File: config.mk
export PLATFORM = ihp-sg13g2
export DESIGN_NAME = handshake_tx_unq1
export DESIGN_NICKNAME = d
export VERILOG_FILES = /design/src/rtl/handshake_pkg.sv /design/src/rtl/handshake_fifo.sv /design/src/rtl/handshake_tx_unq1.sv
export SDC_FILE = /design/constraint.sdc
export NUM_CORES = 1
export LEC_CHECK = 0
export ABC_AREA = 1
export BUFFER_PORTS_ARGS = -buffer_cell sg13g2_buf_2
export CAP_MARGIN = 30
export CORE_ASPECT_RATIO = 2
export CORE_UTILIZATION = 33
export DETAILED_ROUTE_END_ITERATION = 8
export HOLD_SLACK_MARGIN = 0.15
export PLACE_DENSITY_LB_ADDON = 0.05
export SYNTH_ARGS = -nofsm -noshare
export SYNTH_HDL_FRONTEND = slang
export SYNTH_SLANG_ARGS = --single-unit
File: constraint.sdc
create_clock -name CLK -period 2.1 [get_ports CLK]
set_input_delay 0.525 -clock CLK [delete_from_list [all_inputs] [get_ports CLK]]
set_output_delay 0.525 -clock CLK [all_outputs]
set_load 0.05 [all_outputs]
File: src/rtl/handshake_pkg.sv
// Shared types and defaults for the handshake transmitter and its entry FIFO.
package handshake_pkg;

    localparam int WIDTH_DEF     = 5;
    localparam int DEPTH_DEF     = 2;
    localparam int CNT_W_DEF     = 8;
    localparam int STALL_MAX_DEF = 16;

    typedef struct packed {
        logic                 out_bit;
        logic [WIDTH_DEF-1:0] data;
    } hs_entry_t;

    // Results are computed once at enqueue so the downstream outputs come only from storage.
    function automatic hs_entry_t make_entry(input logic [WIDTH_DEF-1:0] a,
                                             input logic [WIDTH_DEF-1:0] b);
        hs_entry_t e;
        e.out_bit = (|a) & (&b);
        e.data    = a ^ b;
        return e;
    endfunction

endpackage

File: src/rtl/handshake_fifo.sv
// DEPTH-entry register FIFO; the head entry is read straight from storage.
module handshake_fifo
    import handshake_pkg::*;
#(
    parameter int  DEPTH   = DEPTH_DEF,
    parameter type entry_t = hs_entry_t
) (
    input  logic                       clk,
    input  logic                       rst_n,
    input  logic                       i_push,
    input  logic                       i_pop,
    input  entry_t                     i_din,
    output entry_t                     o_head,
    output logic                       o_full,
    output logic                       o_empty,
    output logic [$clog2(DEPTH):0]     o_occ
);

    localparam int AW = $clog2(DEPTH);

    entry_t          r_mem [DEPTH];
    logic [AW-1:0]   r_wptr;
    logic [AW-1:0]   r_rptr;
    logic [AW:0]     r_occ;
    logic            w_push;
    logic            w_pop;

    assign o_full  = (r_occ == (AW+1)'(DEPTH));
    assign o_empty = (r_occ == (AW+1)'(0));
    assign o_occ   = r_occ;
    assign o_head  = r_mem[r_rptr];
    assign w_push  = i_push & ~o_full;
    assign w_pop   = i_pop & ~o_empty;

    // Entry storage; pointers wrap naturally because DEPTH is a power of two.
    always_ff @(posedge clk or negedge rst_n) begin
        if (!rst_n) begin
            for (int i = 0; i < DEPTH; i++) begin
                r_mem[i] <= '0;
            end
        end else if (w_push) begin
            r_mem[r_wptr] <= i_din;
        end
    end

    // Read/write pointers and occupancy counter.
    always_ff @(posedge clk or negedge rst_n) begin
        if (!rst_n) begin
            r_wptr <= '0;
            r_rptr <= '0;
            r_occ  <= '0;
        end else begin
            if (w_push) begin
                r_wptr <= r_wptr + AW'(1);
            end
            if (w_pop) begin
                r_rptr <= r_rptr + AW'(1);
            end
            case ({w_push, w_pop})
                2'b10:   r_occ <= r_occ + (AW+1)'(1);
                2'b01:   r_occ <= r_occ - (AW+1)'(1);
                default: r_occ <= r_occ;
            endcase
        end
    end

endmodule

File: src/rtl/handshake_tx_unq1.sv
// Driving end of the single-lane handshake interface: buffers operand results and
// presents them under the ready/valid stability rule, with transfer and stall debug state.
module handshake_tx_unq1
    import handshake_pkg::*;
#(
    parameter int WIDTH     = WIDTH_DEF,
    parameter int DEPTH     = DEPTH_DEF,
    parameter int CNT_W     = CNT_W_DEF,
    parameter int STALL_MAX = STALL_MAX_DEF
) (
    input  logic             CLK,
    input  logic             ASYNCRESETN,
    input  logic             in_valid,
    output logic             in_ready,
    input  logic [WIDTH-1:0] in1,
    input  logic [WIDTH-1:0] in2,
    output logic             handshake_valid,
    input  logic             handshake_ready,
    output logic             out,
    output logic [WIDTH-1:0] data_out,
    output logic [CNT_W-1:0] xfer_count,
    output logic             stall_err
);

    hs_entry_t             w_entry;
    hs_entry_t             w_head;
    logic                  w_full;
    logic                  w_empty;
    logic [$clog2(DEPTH):0] w_occ;
    logic                  w_push;
    logic                  w_pop;
    logic                  w_stall;
    logic                  r_run;
    logic [CNT_W-1:0]      r_xfer;
    logic [CNT_W-1:0]      r_stall_cnt;
    logic                  r_stall_err;

    assign w_entry         = make_entry(in1, in2);
    assign in_ready        = r_run & ~w_full;
    assign handshake_valid = (w_occ != '0);
    assign w_push          = in_valid & in_ready;
    assign w_pop           = handshake_valid & handshake_ready;
    assign w_stall         = handshake_valid & ~handshake_ready;
    assign xfer_count      = r_xfer;
    assign stall_err       = r_stall_err;

    handshake_fifo #(
        .DEPTH   (DEPTH),
        .entry_t (hs_entry_t)
    ) u_fifo (
        .clk     (CLK),
        .rst_n   (ASYNCRESETN),
        .i_push  (w_push),
        .i_pop   (w_pop),
        .i_din   (w_entry),
        .o_head  (w_head),
        .o_full  (w_full),
        .o_empty (w_empty),
        .o_occ   (w_occ)
    );

    // Head entry is forced to zero when nothing is queued.
    always_comb begin
        out      = 1'b0;
        data_out = '0;
        if (!w_empty) begin
            out      = w_head.out_bit;
            data_out = w_head.data;
        end else begin
            out      = 1'b0;
            data_out = '0;
        end
    end

    // in_ready stays low until the first edge after reset release.
    always_ff @(posedge CLK or negedge ASYNCRESETN) begin
        if (!ASYNCRESETN) begin
            r_run <= 1'b0;
        end else begin
            r_run <= 1'b1;
        end
    end

    // Transfer counter, stall counter (saturating) and sticky stall flag.
    always_ff @(posedge CLK or negedge ASYNCRESETN) begin
        if (!ASYNCRESETN) begin
            r_xfer      <= '0;
            r_stall_cnt <= '0;
            r_stall_err <= 1'b0;
        end else begin
            if (w_pop) begin
                r_xfer <= r_xfer + CNT_W'(1);
            end
            if (w_pop || w_empty) begin
                r_stall_cnt <= '0;
            end else if (w_stall && (r_stall_cnt != CNT_W'(STALL_MAX))) begin
                r_stall_cnt <= r_stall_cnt + CNT_W'(1);
                if (r_stall_cnt == CNT_W'(STALL_MAX - 1)) begin
                    r_stall_err <= 1'b1;
                end
            end
        end
    end

endmodule

File: ihp-sg13g2_excerpts/config.mk
# From ihp-sg13g2/config.mk (excerpt)
# The design's config.mk overrides what is set with ?=.
export DONT_USE_CELLS += \
sg13g2_lgcp_1 \
sg13g2_sighold \
sg13g2_slgcp_1 \
sg13g2_dfrbp_2
export IO_PLACER_V ?= Metal2
export IO_PLACER_H ?= Metal3
export MIN_ROUTING_LAYER    ?= Metal2
export MAX_ROUTING_LAYER    ?= Metal5
File: ihp-sg13g2_excerpts/tech.lef
# From ihp-sg13g2/lef/sg13g2_tech.lef (excerpt)
LAYER Metal2
  TYPE ROUTING ;
  DIRECTION VERTICAL ;
  PITCH 0.48 ;
  WIDTH 0.20 ;
END Metal2
LAYER Metal3
  TYPE ROUTING ;
  DIRECTION HORIZONTAL ;
  PITCH 0.42 ;
  WIDTH 0.20 ;
END Metal3
LAYER Metal4
  TYPE ROUTING ;
  DIRECTION VERTICAL ;
  PITCH 0.48 ;
  WIDTH 0.20 ;
END Metal4
LAYER Metal5
  TYPE ROUTING ;
  DIRECTION HORIZONTAL ;
  PITCH 0.42 ;
  WIDTH 0.20 ;
END Metal5
# From ihp-sg13g2/lef/sg13g2_stdcell.lef (excerpt)
SITE CoreSite
  CLASS CORE ;
  SIZE 0.48 BY 3.78 ;
END CoreSite
File: ihp-sg13g2_excerpts/setRC.tcl
# From ihp-sg13g2/setRC.tcl (excerpt)
# Resistance in kohm and capacitance in pF, per um of wire. Final timing uses extracted values instead.
set_layer_rc -layer Metal2 -resistance 2.53519E-03 -capacitance 1.69121E-04
set_layer_rc -layer Metal3 -resistance 1.54329E-03 -capacitance 1.82832E-04
set_layer_rc -layer Metal4 -resistance 6.31424E-04 -capacitance 1.66454E-04
set_layer_rc -layer Metal5 -resistance 6.84051E-04 -capacitance 8.57431E-05
set_wire_rc -signal -resistance 2.07259E-03 -capacitance 1.73072E-04
set_wire_rc -clock -resistance 2.48603E-03 -capacitance 1.44812E-04
File: ihp-sg13g2_excerpts/cells.lib
/* Excerpt of the cell library that the flow read, with its values unchanged. It holds, for a
   selection of cell families, the type with the most instances after synthesis (run 1). It also
   covers part of the worst setup path after layout (run 1). Delay tables are given for some arcs of
   that path. The other tables are samples, cut to their first index points. Other cells, attributes
   and tables are omitted. */
/* ihp-sg13g2/lib/sg13g2_stdcell_typ_1p20V_25C.lib */
library (sg13g2_stdcell_typ_1p20V_25C) {
  delay_model : table_lookup;
  capacitive_load_unit (1,pf);
  leakage_power_unit : "1pW";
  time_unit : "1ns";
  voltage_unit : "1V";
  nom_temperature : 25;
  nom_voltage : 1.2;
  operating_conditions (sg13g2_stdcell_typ_1p20V_25C) {
    process : 1;
    temperature : 25;
    voltage : 1.2;
  }
  lu_table_template (TIMING_DELAY_7x7ds1) {
    variable_1 : input_net_transition;
    variable_2 : total_output_net_capacitance;
  }
  power_lut_template (passive_POWER_7x1ds1) {
    variable_1 : input_transition_time;
  }
  cell (sg13g2_dfrbpq_1) {
    area : 48.9888;
    cell_leakage_power : 510.516;
    pin (Q) {
      direction : "output";
      function : "IQ";
    }
    pin (CLK) {
      direction : "input";
      capacitance : 0.00276968;
      internal_power () {
        rise_power (passive_POWER_7x1ds1) {
          index_1 ("0.0186, 0.0966, 0.174");
          values ( \
            "0.0110468, 0.0106605, 0.0106869" \
          );
        }
      }
    }
    pin (D) {
      direction : "input";
      capacitance : 0.00141962;
    }
    pin (RESET_B) {
      direction : "input";
      capacitance : 0.00508666;
    }
    ff (IQ,IQN) {
      clear : "RESET_B'";
      clocked_on : "CLK";
      next_state : "D";
    }
  }
  cell (sg13g2_inv_1) {
    area : 5.4432;
    cell_leakage_power : 63.0032;
    pin (Y) {
      direction : "output";
      function : "!(A)";
      timing () {
        related_pin : "A";
        timing_sense : negative_unate;
        timing_type : combinational;
        cell_rise (TIMING_DELAY_7x7ds1) {
          index_1 ("0.0186, 0.0966, 0.174, 0.3294, 0.6408, 1.263, 2.5074");
          index_2 ("0.001, 0.0234, 0.039, 0.0648, 0.108, 0.18, 0.3");
          values ( \
            "0.0205647, 0.0848969, 0.128137, 0.199515, 0.318905, 0.518173, 0.849492", \
            "0.0398334, 0.127379, 0.172342, 0.243951, 0.363448, 0.563548, 0.894211", \
            "0.0494593, 0.16103, 0.211237, 0.285953, 0.405855, 0.604919, 0.93662", \
            "0.06145, 0.213087, 0.276414, 0.363301, 0.491278, 0.693125, 1.02497", \
            "0.0755205, 0.288689, 0.374069, 0.487653, 0.64212, 0.86334, 1.20383", \
            "0.0904964, 0.386189, 0.508826, 0.663145, 0.869187, 1.1435, 1.52963", \
            "0.103076, 0.507299, 0.680755, 0.904929, 1.19043, 1.56201, 2.05537" \
          );
        }
      }
    }
    pin (A) {
      direction : "input";
      capacitance : 0.00286745;
    }
  }
  cell (sg13g2_nand2_1) {
    area : 7.2576;
    cell_leakage_power : 81.2456;
    pin (Y) {
      direction : "output";
      function : "!(A*B)";
    }
    pin (A) {
      direction : "input";
      capacitance : 0.00288593;
    }
    pin (B) {
      direction : "input";
      capacitance : 0.00297812;
    }
  }
  cell (sg13g2_nor2_1) {
    area : 7.2576;
    cell_leakage_power : 82.9235;
    pin (Y) {
      direction : "output";
      function : "!(A+B)";
    }
    pin (A) {
      direction : "input";
      capacitance : 0.00304068;
    }
    pin (B) {
      direction : "input";
      capacitance : 0.00291906;
    }
  }
  cell (sg13g2_o21ai_1) {
    area : 9.072;
    pin (Y) {
      direction : "output";
      function : "!((A1+A2)*B1)";
      timing () {
        related_pin : "A1";
        timing_sense : negative_unate;
        timing_type : combinational;
        cell_fall (TIMING_DELAY_7x7ds1) {
          index_1 ("0.0186, 0.0966, 0.174, 0.3294, 0.6408, 1.263, 2.5074");
          index_2 ("0.001, 0.0234, 0.039, 0.0648, 0.108, 0.18, 0.3");
          values ( \
            "0.0463427, 0.141384, 0.206096, 0.312835, 0.491527, 0.788969, 1.28459", \
            "0.0732122, 0.176555, 0.241735, 0.348663, 0.527427, 0.824863, 1.32033", \
            "0.089886, 0.206298, 0.274053, 0.382101, 0.560917, 0.858647, 1.35448", \
            "0.11147, 0.254549, 0.329951, 0.444608, 0.626838, 0.925009, 1.42063", \
            "0.137592, 0.328458, 0.419869, 0.550991, 0.749079, 1.05726, 1.55546", \
            "0.166737, 0.433131, 0.552685, 0.716619, 0.949946, 1.29328, 1.81636", \
            "0.199399, 0.565233, 0.732938, 0.954609, 1.25187, 1.66783, 2.264" \
          );
        }
      }
    }
    pin (A1) {
      direction : "input";
      capacitance : 0.00337155;
    }
    pin (A2) {
      direction : "input";
      capacitance : 0.0033406;
    }
    pin (B1) {
      direction : "input";
      capacitance : 0.00320963;
    }
  }
}
**Word level (Yosys, flattened, before mapping)**

Cells that the tools add are included.

- Input port bits: 14
- Logic and storage cells: 60
- Flip-flop bits (word level): 34
- Output and inout port bits: 17

- Mux-type cells: 11
- Equality and inequality tests: 5
- Add/sub/neg operators: 6
- Bitwise logic cells: 14
- Reduce and logical (&&, ||, !) cells: 10
- Order comparisons: 3

Operators with widths:

| cell | count |
|---|---|
| $mux 6 | 4 |
| $add 8x1->8 const B | 2 |
| $mux 8 | 2 |
| $bwmux 12 | 1 |
| $eq 8x4->1 const B | 1 |
| $ne 8x5->1 const B | 1 |
| $and 1x1->1 | 7 |
| $demux 6 s1 | 1 |
| $reduce_bool 2->1 | 3 |
| $mux 5 | 1 |
| $reduce_and 5->1 | 1 |
| $reduce_or 5->1 | 1 |
| $xor 5x5->5 | 1 |
| $eq 2x2->1 const B | 2 |
| $ge 2x2->1 const B | 2 |
| $not 1->1 | 4 |
| $not 1->2 | 2 |
| $pmux 2 s2 | 1 |
| $reduce_and 3->1 | 1 |
| $add 1x1->1 const B | 2 |
| $add 2x1->2 const B | 1 |
| $eq 2x1->1 const B | 1 |
| $logic_and 1x1->1 | 2 |
| $logic_not 2->1 | 1 |
| other kinds (4) | 4 |

**Longest topological paths before layout**

Gate-level depths: netlist (run 1).

- Depth after elaboration: 7
- Depth in mapped cells: 7
- Gate-level depth less buffers: 7

**Cells and area by module**

A second synthesis (run 1) with hierarchy kept.

- Cells, all modules: 191
- Area total of the unflattened synthesis: 3164.3 um^2

By module, submodules not included:

| module | times used | sequential area each (um^2) | area an instance (um^2) | cells each |
|---|---|---|---|---|
| handshake_tx_unq1 | 1 | 881.8 | 1732.8 | 109 |
| handshake_fifo | 1 | 783.8 | 1431.6 | 82 |

**Least setup slack after synthesis (run 1)**

Ideal clock, no wire load.

- Path type: register to output
- Start point: register u_fifo.r_occ[0] (netlist: u_fifo.o_occ[0])
- End point: output port data_out[0]
- Arrival time: 0.837 ns
- Setup slack: 0.738 ns
- Cell stages (with the launch flop): 5
- Data required time: 1.575 ns
- Path through: dfrbpq_1 > inv_1 > nand2_2 > o21ai_1 > a21oi_1

- Longest elaborated chain between the ends: 2

RTL lines:

| what | line | text |
|---|---|---|
| start, declared | handshake_fifo.sv:24 | `logic [AW:0] r_occ;` |
| start signal, assigned | handshake_fifo.sv:60 | `2'b10: r_occ <= r_occ + (AW+1)'(1);` |
| start signal, assigned | handshake_fifo.sv:61 | `2'b01: r_occ <= r_occ - (AW+1)'(1);` |
| start signal, assigned | handshake_fifo.sv:62 | `default: r_occ <= r_occ;` |
| $logic_not 2->1 | handshake_fifo.sv:29 | `assign o_empty = (r_occ == (AW+1)'(0));` |
| $mux 5 | handshake_tx_unq1.sv:66 | `if (!w_empty) begin` |
| end, declared | handshake_tx_unq1.sv:20 | `output logic [WIDTH-1:0] data_out,` |

No other way between the ends.

**Final worst setup path (run 1)**

- Start point: register u_fifo.r_rptr
- End point: output port data_out[1]

- Longest elaborated chain between the ends: 5

RTL lines:

| what | line | text |
|---|---|---|
| start, declared | handshake_fifo.sv:23 | `logic [AW-1:0] r_rptr;` |
| start signal, assigned | handshake_fifo.sv:57 | `r_rptr <= r_rptr + AW'(1);` |
| $not 1->2 (not written as such) | handshake_fifo.sv:31 | `assign o_head = r_mem[r_rptr];` |
| $mux 6 (not written as such) (3 in series) | handshake_fifo.sv:31 |  |
| $mux 5 | handshake_tx_unq1.sv:66 |  |

No other way between the ends. The select of a mux whose other input is x is not followed.

**Use of the excerpt's cells after synthesis (run 1)**

Instances and area:

| library cell | count | area of all instances (um^2) |
|---|---|---|
| dfrbpq_1 | 34 | 1665.6 |
| inv_1 | 20 | 108.9 |
| nor2_1 | 18 | 130.6 |
| nand2_1 | 16 | 116.1 |
| o21ai_1 | 14 | 127.0 |
| other types (20) | 64 | 745.7 |
| all cells | 166 | 2894.0 |

**Worst setup path after layout (run 1), arc by arc**

Loads are pin plus wire capacitance. Wire resistance can move a delay away from a plain table lookup.

- Path type: register to output
- Clock arrival at the launching flip-flop: 0.2243 ns

Arc by arc:

| library cell | pins | edge in and out | wire delay to the input (ns) | input transition (ns) | output load (pF) | arc delay (ns) |
|---|---|---|---|---|---|---|
| dfrbpq_1 | CLK->Q | rise->fall | 0.0000 | 0.0421 | 0.0038 | 0.1726 |
| inv_1 | A->Y | fall->rise | 0.0000 | 0.0220 | 0.0298 | 0.1043 |
| buf_1 | A->X | rise->rise | 0.0002 | 0.1248 | 0.0406 | 0.2046 |
| o21ai_1 | A1->Y | rise->fall | 0.0007 | 0.1705 | 0.0035 | 0.1020 |
| a21oi_1 | B1->Y | fall->rise | 0.0000 | 0.0569 | 0.0055 | 0.0852 |
| buf_2 | A->X | rise->rise | 0.0001 | 0.0755 | 0.0520 | 0.1611 |

- Arrival time: 1.0557 ns
- Data required time: 1.5750 ns
- Setup slack: 0.5193 ns

==> out/results.txt, run 1 <==
Finished Core Util: 39.70%
Initial DRC count: 59
Crit path kind: register to output pin
Critical Path Max Stage Delay: 0.20 ns
DR vias/cell: 5.605
Layout Nets: 225
RSZ-0062 raised after global routing: no
Vias in the first global route: 1244
LEAKAGE: 0.3287 uW
Remaining Overflow, GRT: 0
Critical path launch point type: register
Post-DP HPWL: 4.246 mm
Cell Pwr Density: 708.4 nW/um^2
Max Clock Skew: 0.004950 ns
Overall Global Routing Usage: 4.664%
Yosys top cell area share: 57.55%
Setup violators final: 0
DR vias: 1205
Max-fanout violation count: 0
IO Pins: 31
Syn Inst Count: 166
P&R area growth vs syn: 15.92%
CTS tree: built
Critical path fanouts, max: 8
Die X: 101.2 um
Row count: 34
Peak VDD IR: 4057 uV
Clk Latency, worst-skew pair: 0.22 ns
Routed wl Metal4: 33 um
Largest net degree at the start of global routing: 9
Die height: 167.4 um
Register bit total from synthesis: 34
# Post-CTS Setup Buffers: 0
Clock Sinks: 34
# diodes: 0
Yosys Warn Count: 1
Hold Crit Class: register to register
Die area: 16950 um^2
CTS max path bufs: 2
I/O Buffers: 30
Residual DRC: 0
N_taps: 0
Clock Pin Slew Worst Setup and Hold Paths: 0.04 ns
CTS Root Cell: buf_4
Main area contributors after synthesis: dfrbpq_1 (58%), nor2_1 (4.5%), xor2_1 (4.5%), o21ai_1 (4.4%), nand2_1 (4.0%)
Drt pass-1 iters: 4
Number of H-tree levels: 3
CP cell instances: inv_1 -> buf_1 -> o21ai_1 -> a21oi_1 -> buf_2
Wire per inst: 24.60 um
Fillers: 551
Initial antenna violation count: 0
Sequential fraction of the synthesis area: 57.55%
Core area: 8451 um^2
Final Max Slew Viols: 0
Setup TNS Final: 0 ns
WL Metal3: 1.890 mm
Storage cell area: 1666 um^2
Final Wtd Congestion: 0.4615
Critical Path RT: 1.57 ns
Post-synth top area cell: dfrbpq_1
Initial core utilization: 34.24%
Synth Net Count: 180
First-pass GRT wire length: 8.186 mm
Mapped Area: 2894 um^2
Area of the multi-input gates: 1087 um^2
Fin crit share: 75.27%
Worst path slowest cell: buf_1
Post_cts resized: 0
Final min period: 1.581 ns
Hold Violations, Final: 0
Post-CTS Hold Buffers: 0
WL Metal2: 3.365 mm
CTS buffer count: 9
Post-DRT Antenna Nets: 0
Yosys cell types: 25
Worst-Margin Slew: 0.3621 ns
Max_cap viols: 0
WP data arrival: 1.06 ns
Worst Setup End Kind: output pin
Fraction of layout cells with a size suffix above 1: 21.86%
Final WL: 5.289 mm
Slew margin rel.: 85.56%
Maximum clock frequency: 632.6 MHz
Syn_area_per_cell: 17.43 um^2
Status: completed
[state kept, by name, summed over array words and instances, names as in the netlist]
name           count
r_run              1
u_fifo.r_rptr      1
xfer_count         8
u_fifo.r_wptr      1
r_stall_cnt        8
u_fifo.r_mem      12
stall_err          1
u_fifo.o_occ       2
[area by class of cell]
| class | count | area share (%) |
|---|---|---|
| Clock buffer | 9 | 3.894 |
| Clock inverter | 6 | 0.9735 |
| Inverter | 20 | 3.245 |
| Multi-Input combinational cell | 108 | 32.40 |
| Sequential cell | 34 | 49.65 |
| Tie cell | 1 | 0.2163 |
| Timing Repair Buffer | 37 | 9.627 |
[kinds of logic (layout without fill, tap and decap cells)]
family | count (synthesis) | after routing | share of synthesized area (%)
compound gates | 24 | 24 | 7.712
buf+inv | 23 | 72 | 4.639
mux | 6 | 6 | 3.762
xor+xnor | 13 | 13 | 6.520
flops | 34 | 34 | 57.55
other cells | 1 | 1 | 0.2508
simple gates | 65 | 65 | 19.56
[cells in the final DEF, fill, tap and decap left out, drive strengths merged]
cell    count
o21ai      14
inv        26
xor2        9
nand2b      1
buf        46
and3        1
nor4        1
dfrbpq     34
nor2       20
a21oi      10
nor2b       5
nor3       10
nand2      18
nand4       2
tiehi       1
nand3b      1
xnor2       4
mux2        6
nand3       6
[metrics by stage]
stage                     cell area, um^2  instances  worst slack, ns  total power (uW)  hold WS [ns]
after detailed placement             3192        200           0.6445              2075        0.2769
final                                3355        215           0.5193              2376        0.2848
after global placement               3192        200           0.6891              2060        0.2747
after global routing                 3355        215           0.4015              2498        0.3117
after floorplan                      2894        166           0.7380              1827        0.2630
after CTS                            3355        215           0.4858              2406        0.2905
[cells in the mapped netlist, drive strengths merged]
cell	number
a21oi	10
and3	1
buf	3
dfrbpq	34
inv	20
mux2	6
nand2	18
nand2b	1
nand3	6
nand3b	1
nand4	2
nor2	20
nor2b	5
nor3	10
nor4	1
o21ai	14
tiehi	1
xnor2	4
xor2	9
[final timing paths]
check | cells after the start | startpoint | slack [ns] | endpoint
max in group asynchronous | 3 | ASYNCRESETN | 1.06 | u_fifo.r_mem[9]
min in group asynchronous | 1 | ASYNCRESETN | 0.51 | u_fifo.o_occ[1]
worst max-delay path | 5 | u_fifo.r_rptr | 0.52 | data_out[1]
worst min-delay path | 1 | stall_err | 0.28 | stall_err
worst max register to register | 5 | u_fifo.o_occ[0] | 0.93 | u_fifo.r_mem[0]
worst min register to register | 1 | stall_err | 0.28 | stall_err
[layer usage]
layer   vias to the layer above  global-route usage [%]  part of all wire, %
Metal2                      541                   13.65                   64
Metal4                        0                       0                 0.62
Metal3                        8                   6.096                   36
Metal5                        -                       0                    0
Metal1                      656                       -                    -
[critical path: cells and delay by family (launching register included)]
kind            cells  cell delay [ns]
compound gates      2             0.19
buf+inv             3             0.46
flops               1             0.17
[power breakdown]
group	switching (uW)	total, uW	internal (uW)
Combinational	531	787	256
Sequential	89.9	1260	1170
Clock	162	327	165
Total	783	2380	1590
Power figures use the tool's default switching activity.
==> run 2: changes to the inputs <==
==> constraint.sdc (replaced) <==
create_clock -name CLK -period 1.4 [get_ports CLK]
set_input_delay 0.35 -clock CLK [delete_from_list [all_inputs] [get_ports CLK]]
set_output_delay 0.35 -clock CLK [all_outputs]
set_load 0.05 [all_outputs]
==> run 2 against run 1 <==
  * Sequential power grew 51%
  * Final area is 1.9% higher
  * Critical path depth is the same
  * Die area unchanged
  * Combinational power up 56%
  * Power grew 52%
  * Clock skew increased by 0.0033 ns
  * Critical endpoint is now data_out[0]
==> out/results.txt, run 2 (synthesis gave the netlist of run 1 again) <==
R2R setup slack: 0.30 ns (-0.63 ns)
Hold Crit Class: register to register
Final WL: 5.307 mm (+0.34%)
Place WS: 0.2467 ns (-0.3978 ns)
Leading cell types in the layout, fill and taps excluded: dfrbpq_1 (33), buf_2 (27), inv_1 (24)
Die height: 167.4 um (unchanged)
Slew margin rel.: 90.58% (+5.0 points)
IO Pins: 31 (unchanged)
# diodes: 0 (unchanged)
Critical path launch point type: register
Die X: 101.2 um (unchanged)
Overall Global Routing Usage: 4.927% (+0.26 points)
Clock Pin Slew Worst Setup and Hold Paths: 0.04 ns (about the same)
Critical Path Max Stage Delay: 0.23 ns (+0.03 ns)
Worst-Margin Slew: 0.2361 ns (-0.1260 ns)
CTS buffer count: 9 (unchanged)
Layout Nets: 230 (+2.2%)
Clk Latency, worst-skew pair: 0.23 ns (about the same)
R2R depth: 6 (+1)
Max Clock Skew: 0.008237 ns (+0.003287 ns)
Max_cap viols: 0 (unchanged)
CP cell instances: inv_2 -> nand2_2 -> o21ai_1 -> a21oi_1 -> buf_4
Peak VDD IR: 8345 uV (+110%)
Fin crit share: 92.43%
Commonest non-fill, non-tap cell in the layout: dfrbpq_1
Final Wtd Congestion: 0.4648 (+0.72%)
Biggest register: u_fifo.r_mem
I/O Buffers: 30 (unchanged)
Final min period: 1.294 ns
Critical path fanouts, max: 8 (unchanged)
Cell Pwr Density: 1059 nW/um^2 (+50%)
RR Startpoint: u_fifo.o_occ[0]
Remaining Overflow, GRT: 0 (unchanged)
First-pass GRT wire length: 8.697 mm (+6.2%)
DR vias: 1221 (+1.3%)
Hold path cells: 1 (unchanged)
# Post-CTS Setup Buffers: 0 (unchanged)
Max-fanout violation count: 0 (unchanged)
Residual DRC: 0 (unchanged)
Setup TNS Final: 0 ns (unchanged)
Final cell count without fillers: 220 (+2.3%)
Drt pass-1 iters: 2 (-2)
HP Start: stall_err
Initial DRC count: 40 (-32%)
Largest net degree at the start of global routing: 9 (unchanged)
Final Max Slew Viols: 0 (unchanged)
Fraction of layout cells with a size suffix above 1: 23.18% (+1.3 points)
Row count: 34 (unchanged)
Initial core utilization: 34.24% (unchanged)
DR vias/cell: 5.550 (-0.98%)
Largest register FFs: 12 (unchanged)
Setup violators final: 0 (unchanged)
Area of the multi-input gates: 1087 um^2 (unchanged)
CTS max path bufs: 2 (unchanged)
Critical Path RT: 1.05 ns (-0.52 ns)
CTS tree: built
CTS Root Cell: buf_4
Critical Path Source: u_fifo.o_occ[0]
Status: completed
Core area: 8451 um^2 (unchanged)
WP data arrival: 0.94 ns (-0.12 ns)
Wire per inst: 24.12 um (-1.9%)
Placed Cells incl. Taps: 205 (+2.5%)
Die area: 16950 um^2 (unchanged)
LEAKAGE: 0.3250 uW (-1.1%)
Crit path kind: register to output pin
Initial antenna violation count: 0 (unchanged)
Storage cell area: 1667 um^2 (+0.11%)
Post-DP HPWL: 4.240 mm (-0.14%)
Final worst slack: 0.1060 ns (-0.4133 ns)
Worst path slowest cell: dfrbpq_1
Post-DRT Antenna Nets: 0 (unchanged)
Vias in the first global route: 1337 (+7.5%)
Number of H-tree levels: 3 (unchanged)
P&R area growth vs syn: 18.18%
Hold Violations, Final: 0 (unchanged)
N_taps: 0 (unchanged)
RSZ-0062 raised after global routing: no
Maximum clock frequency: 772.8 MHz
Clock Sinks: 34 (unchanged)
Fillers: 555 (+0.73%)
Worst Setup End Kind: output pin
run 2: changes by cell type in the layout (fill, tap and decap cells not counted), sizes merged:
cell,previous run,this run
buf,46,51
run 2: repair_timing:
item	CTS	global route
resized for setup	0	7
endpoints found under the setup margin	0	6
hold buffers	0	0
run 2: stage by stage:
stage,instance area [um^2],hold slack [ns],power (uW),utilization (%)
finish,3420,0.2805,3623,40.47
global route,3420,0.3066,3814,40.47
CTS,3393,0.2840,3616,40.15
detailed placement,3230,0.2731,3117,38.21
global placement,3230,0.2757,3099,38.21
floorplan,2894,0.2630,2741,-
run 2: cell type report:
cell class	count	share of cell area, %
tie	1	0.2122
inverter	20	3.289
timing repair buffer	42	11.19
clock inverter	6	0.9549
sequential	34	48.75
clock buffer	9	3.820
multi-input combinational	108	31.78
run 2: routing by layer:
metal,GRT usage (%),up-vias,routed length (um)
Metal1,-,672,-
Metal2,15.01,539,3417
Metal3,5.991,10,1850
Metal4,0.02880,0,39
Metal5,0,-,0
run 2: power breakdown:
part / internal [uW] / switching [uW]
sequential: 1760 / 134
combinational: 429 / 806
clock: 248 / 245
run 2: final timing paths:
check / endpoint
setup / recovery: data_out[0]
hold / removal: stall_err
setup reg to reg: u_fifo.r_mem[3]
hold reg to reg: stall_err
max in group asynchronous: u_fifo.r_mem[1]
min in group asynchronous: r_stall_cnt[7]
run 2: critical path: cells and delay by family, from the launching register on:
kind / cells / cell delay [ns]
buf+inv: 2 / 0.22
simple gates: 1 / 0.10
flops: 1 / 0.23
compound gates: 2 / 0.17
==> run 3: changes to the inputs <==
==> constraint.sdc (replaced) <==
create_clock -name CLK -period 1.3 [get_ports CLK]
set_input_delay 0.325 -clock CLK [delete_from_list [all_inputs] [get_ports CLK]]
set_output_delay 0.325 -clock CLK [all_outputs]
set_load 0.05 [all_outputs]
==> run 3 against run 2 <==
  * Register-to-register slack worse by 0.03 ns
  * Combinational power is 27% higher
  * Via count rose by 0.98%
  * Die area unchanged
  * First-iteration DRC count down 15%
  * Sequential power increased by 7%
  * Global-route usage about the same
  * Clock power rose by 7.3%
  * Hold slack improved by 0.0070 ns
  * Non-clock buffer count is 3 higher
  * Critical path type unchanged
  * Largest power group unchanged
==> out/results.txt, run 3 (synthesis gave the netlist of run 1 again) <==
Fillers: 559 (+0.72%)
Drt pass-1 iters: 4 (+2)
Fraction of layout cells with a size suffix above 1: 25.11% (+1.9 points)
Commonest non-fill, non-tap cell in the layout: dfrbpq_1
Slew margin rel.: 90.18% (-0.40 points)
Final Wtd Congestion: 0.4666 (+0.39%)
Die height: 167.4 um (unchanged)
Worst Setup End Kind: output pin
Setup violators final: 0 (unchanged)
Max-fanout violation count: 0 (unchanged)
Post-DRT Antenna Nets: 0 (unchanged)
Hold Violations, Final: 0 (unchanged)
Hold Crit Class: register to register
Critical path fanouts, max: 8 (unchanged)
Peak VDD IR: 8323 uV (-0.26%)
CTS Root Cell: buf_4
RSZ-0062 raised after global routing: no
Final min period: 1.223 ns
# diodes: 0 (unchanged)
Vias in the first global route: 1360 (+1.7%)
Critical Path RT: 0.98 ns (-0.07 ns)
Die X: 101.2 um (unchanged)
Crit path kind: register to output pin
Worst path slowest cell: dfrbpq_2
Worst-Margin Slew: 0.2461 ns (+0.01004 ns)
WP data arrival: 0.90 ns (-0.04 ns)
RR Startpoint: u_fifo.o_occ[0]
Critical Path Source: u_fifo.o_occ[1]
Largest net degree at the start of global routing: 9 (unchanged)
Wire per inst: 24.35 um (+0.92%)
Residual DRC: 0 (unchanged)
Setup TNS Final: 0 ns (unchanged)
N_taps: 0 (unchanged)
Final hold slack: 0.2875 ns (+0.007000 ns)
Power, Total: 4133 uW (+14%)
Final WL: 5.429 mm (+2.3%)
RR Endpoint: u_fifo.r_mem[0]
Number of H-tree levels: 3 (unchanged)
Leading cell types in the layout, fill and taps excluded: dfrbpq_1 (32), buf_2 (25), inv_1 (24)
DR vias: 1233 (+0.98%)
DR vias/cell: 5.529 (-0.38%)
CTS buffer count: 9 (unchanged)
Initial DRC count: 34 (-15%)
Overall Global Routing Usage: 4.945% (+0.018 points)
Critical Path Max Stage Delay: 0.22 ns (about the same)
Max Clock Skew: 0.007073 ns (-0.001164 ns)
Biggest register: u_fifo.r_mem
Clock Pin Slew Worst Setup and Hold Paths: 0.05 ns (about the same)
R2R setup slack: 0.27 ns (-0.03 ns)
Remaining Overflow, GRT: 0 (unchanged)
CTS tree: built
CTS max path bufs: 2 (unchanged)
Placed inst area: 3239 um^2 (+0.28%)
Status: completed
Fin crit share: 94.08%
Max_cap viols: 0 (unchanged)
Place WS: 0.1854 ns (-0.06132 ns)
CP cell instances: inv_1 -> nand2_2 -> o21ai_1 -> a21oi_1 -> buf_8
Row count: 34 (unchanged)
P&R area growth vs syn: 22.38%
Clk Latency, worst-skew pair: 0.22 ns (about the same)
Initial antenna violation count: 0 (unchanged)
Die area: 16950 um^2 (unchanged)
Maximum clock frequency: 817.6 MHz
Final worst slack: 0.07691 ns (-0.02905 ns)
Core area: 8451 um^2 (unchanged)
Cell Pwr Density: 1167 nW/um^2 (+10%)
Largest register FFs: 12 (unchanged)
IO Pins: 31 (unchanged)
Post-DP HPWL: 4.247 mm (+0.17%)
CP endpoint: data_out[4]
Final Max Slew Viols: 0 (unchanged)
Critical path launch point type: register
Initial core utilization: 34.24% (unchanged)
LEAKAGE: 0.3171 uW (-2.4%)
Fin area: 3542 um^2 (+3.6%)
Layout Nets: 233 (+1.3%)
Clock Sinks: 34 (unchanged)
I/O Buffers: 30 (unchanged)
First-pass GRT wire length: 8.834 mm (+1.6%)
R2R depth: 6 (unchanged)
[run 3: timing repair]
item                                    in CTS  in global routing
setup buffers                                1                  1
endpoints found under the setup margin       6                  7
gates resized for setup                      9                 12
hold buffers                                 0                  0
pin swaps                                    1                  1
[run 3: routing by layer]
layer / vias up / wire length, um / GRT usage, %
Metal5: - / 0 / 0
Metal4: 0 / 34 / 0
Metal3: 2 / 1892 / 6.221
Metal1: 675 / - / -
Metal2: 556 / 3501 / 14.80
[run 3: worst min path at each step]
| stage | start | end | slack [ns] | cells past startpoint |
|---|---|---|---|---|
| floorplan | r_stall_cnt[0] | r_stall_cnt[0] | 0.26 | 1 |
| global placement | stall_err | stall_err | 0.28 | 1 |
| detailed placement | xfer_count[2] | xfer_count[2] | 0.28 | 1 |
| CTS | xfer_count[2] | xfer_count[2] | 0.29 | 1 |
| global route | xfer_count[2] | xfer_count[2] | 0.32 | 1 |
| finish | xfer_count[2] | xfer_count[2] | 0.29 | 1 |
[run 3: cell type report]
type                       instances  area [um^2]  area share (%)
sequential                        34         1669           47.13
multi-input combinational        108         1103           31.15
clock inverter                     6        32.66          0.9221
clock buffer                       9        130.6           3.689
tie                                1        7.258          0.2049
timing repair buffer              45        486.3           13.73
inverter                          20        112.5           3.176
[run 3: critical path, delay by kind of cell (launching register included)]
family,cells,cell delay [ns]
flops,1,0.22
buf+inv,2,0.18
compound gates,2,0.18
simple gates,1,0.10
[run 3: stage by stage]
stage,cells,utilization [%]
finish,223,41.91
global route,223,41.91
CTS,222,40.83
detailed placement,206,38.32
global placement,206,38.32
floorplan,166,-
[run 3: power by group]
| part | internal (uW) | switching, uW |
|---|---|---|
| sequential | 1900 | 142 |
| combinational | 653 | 909 |
| clock | 267 | 262 |
| total | 2820 | 1310 |
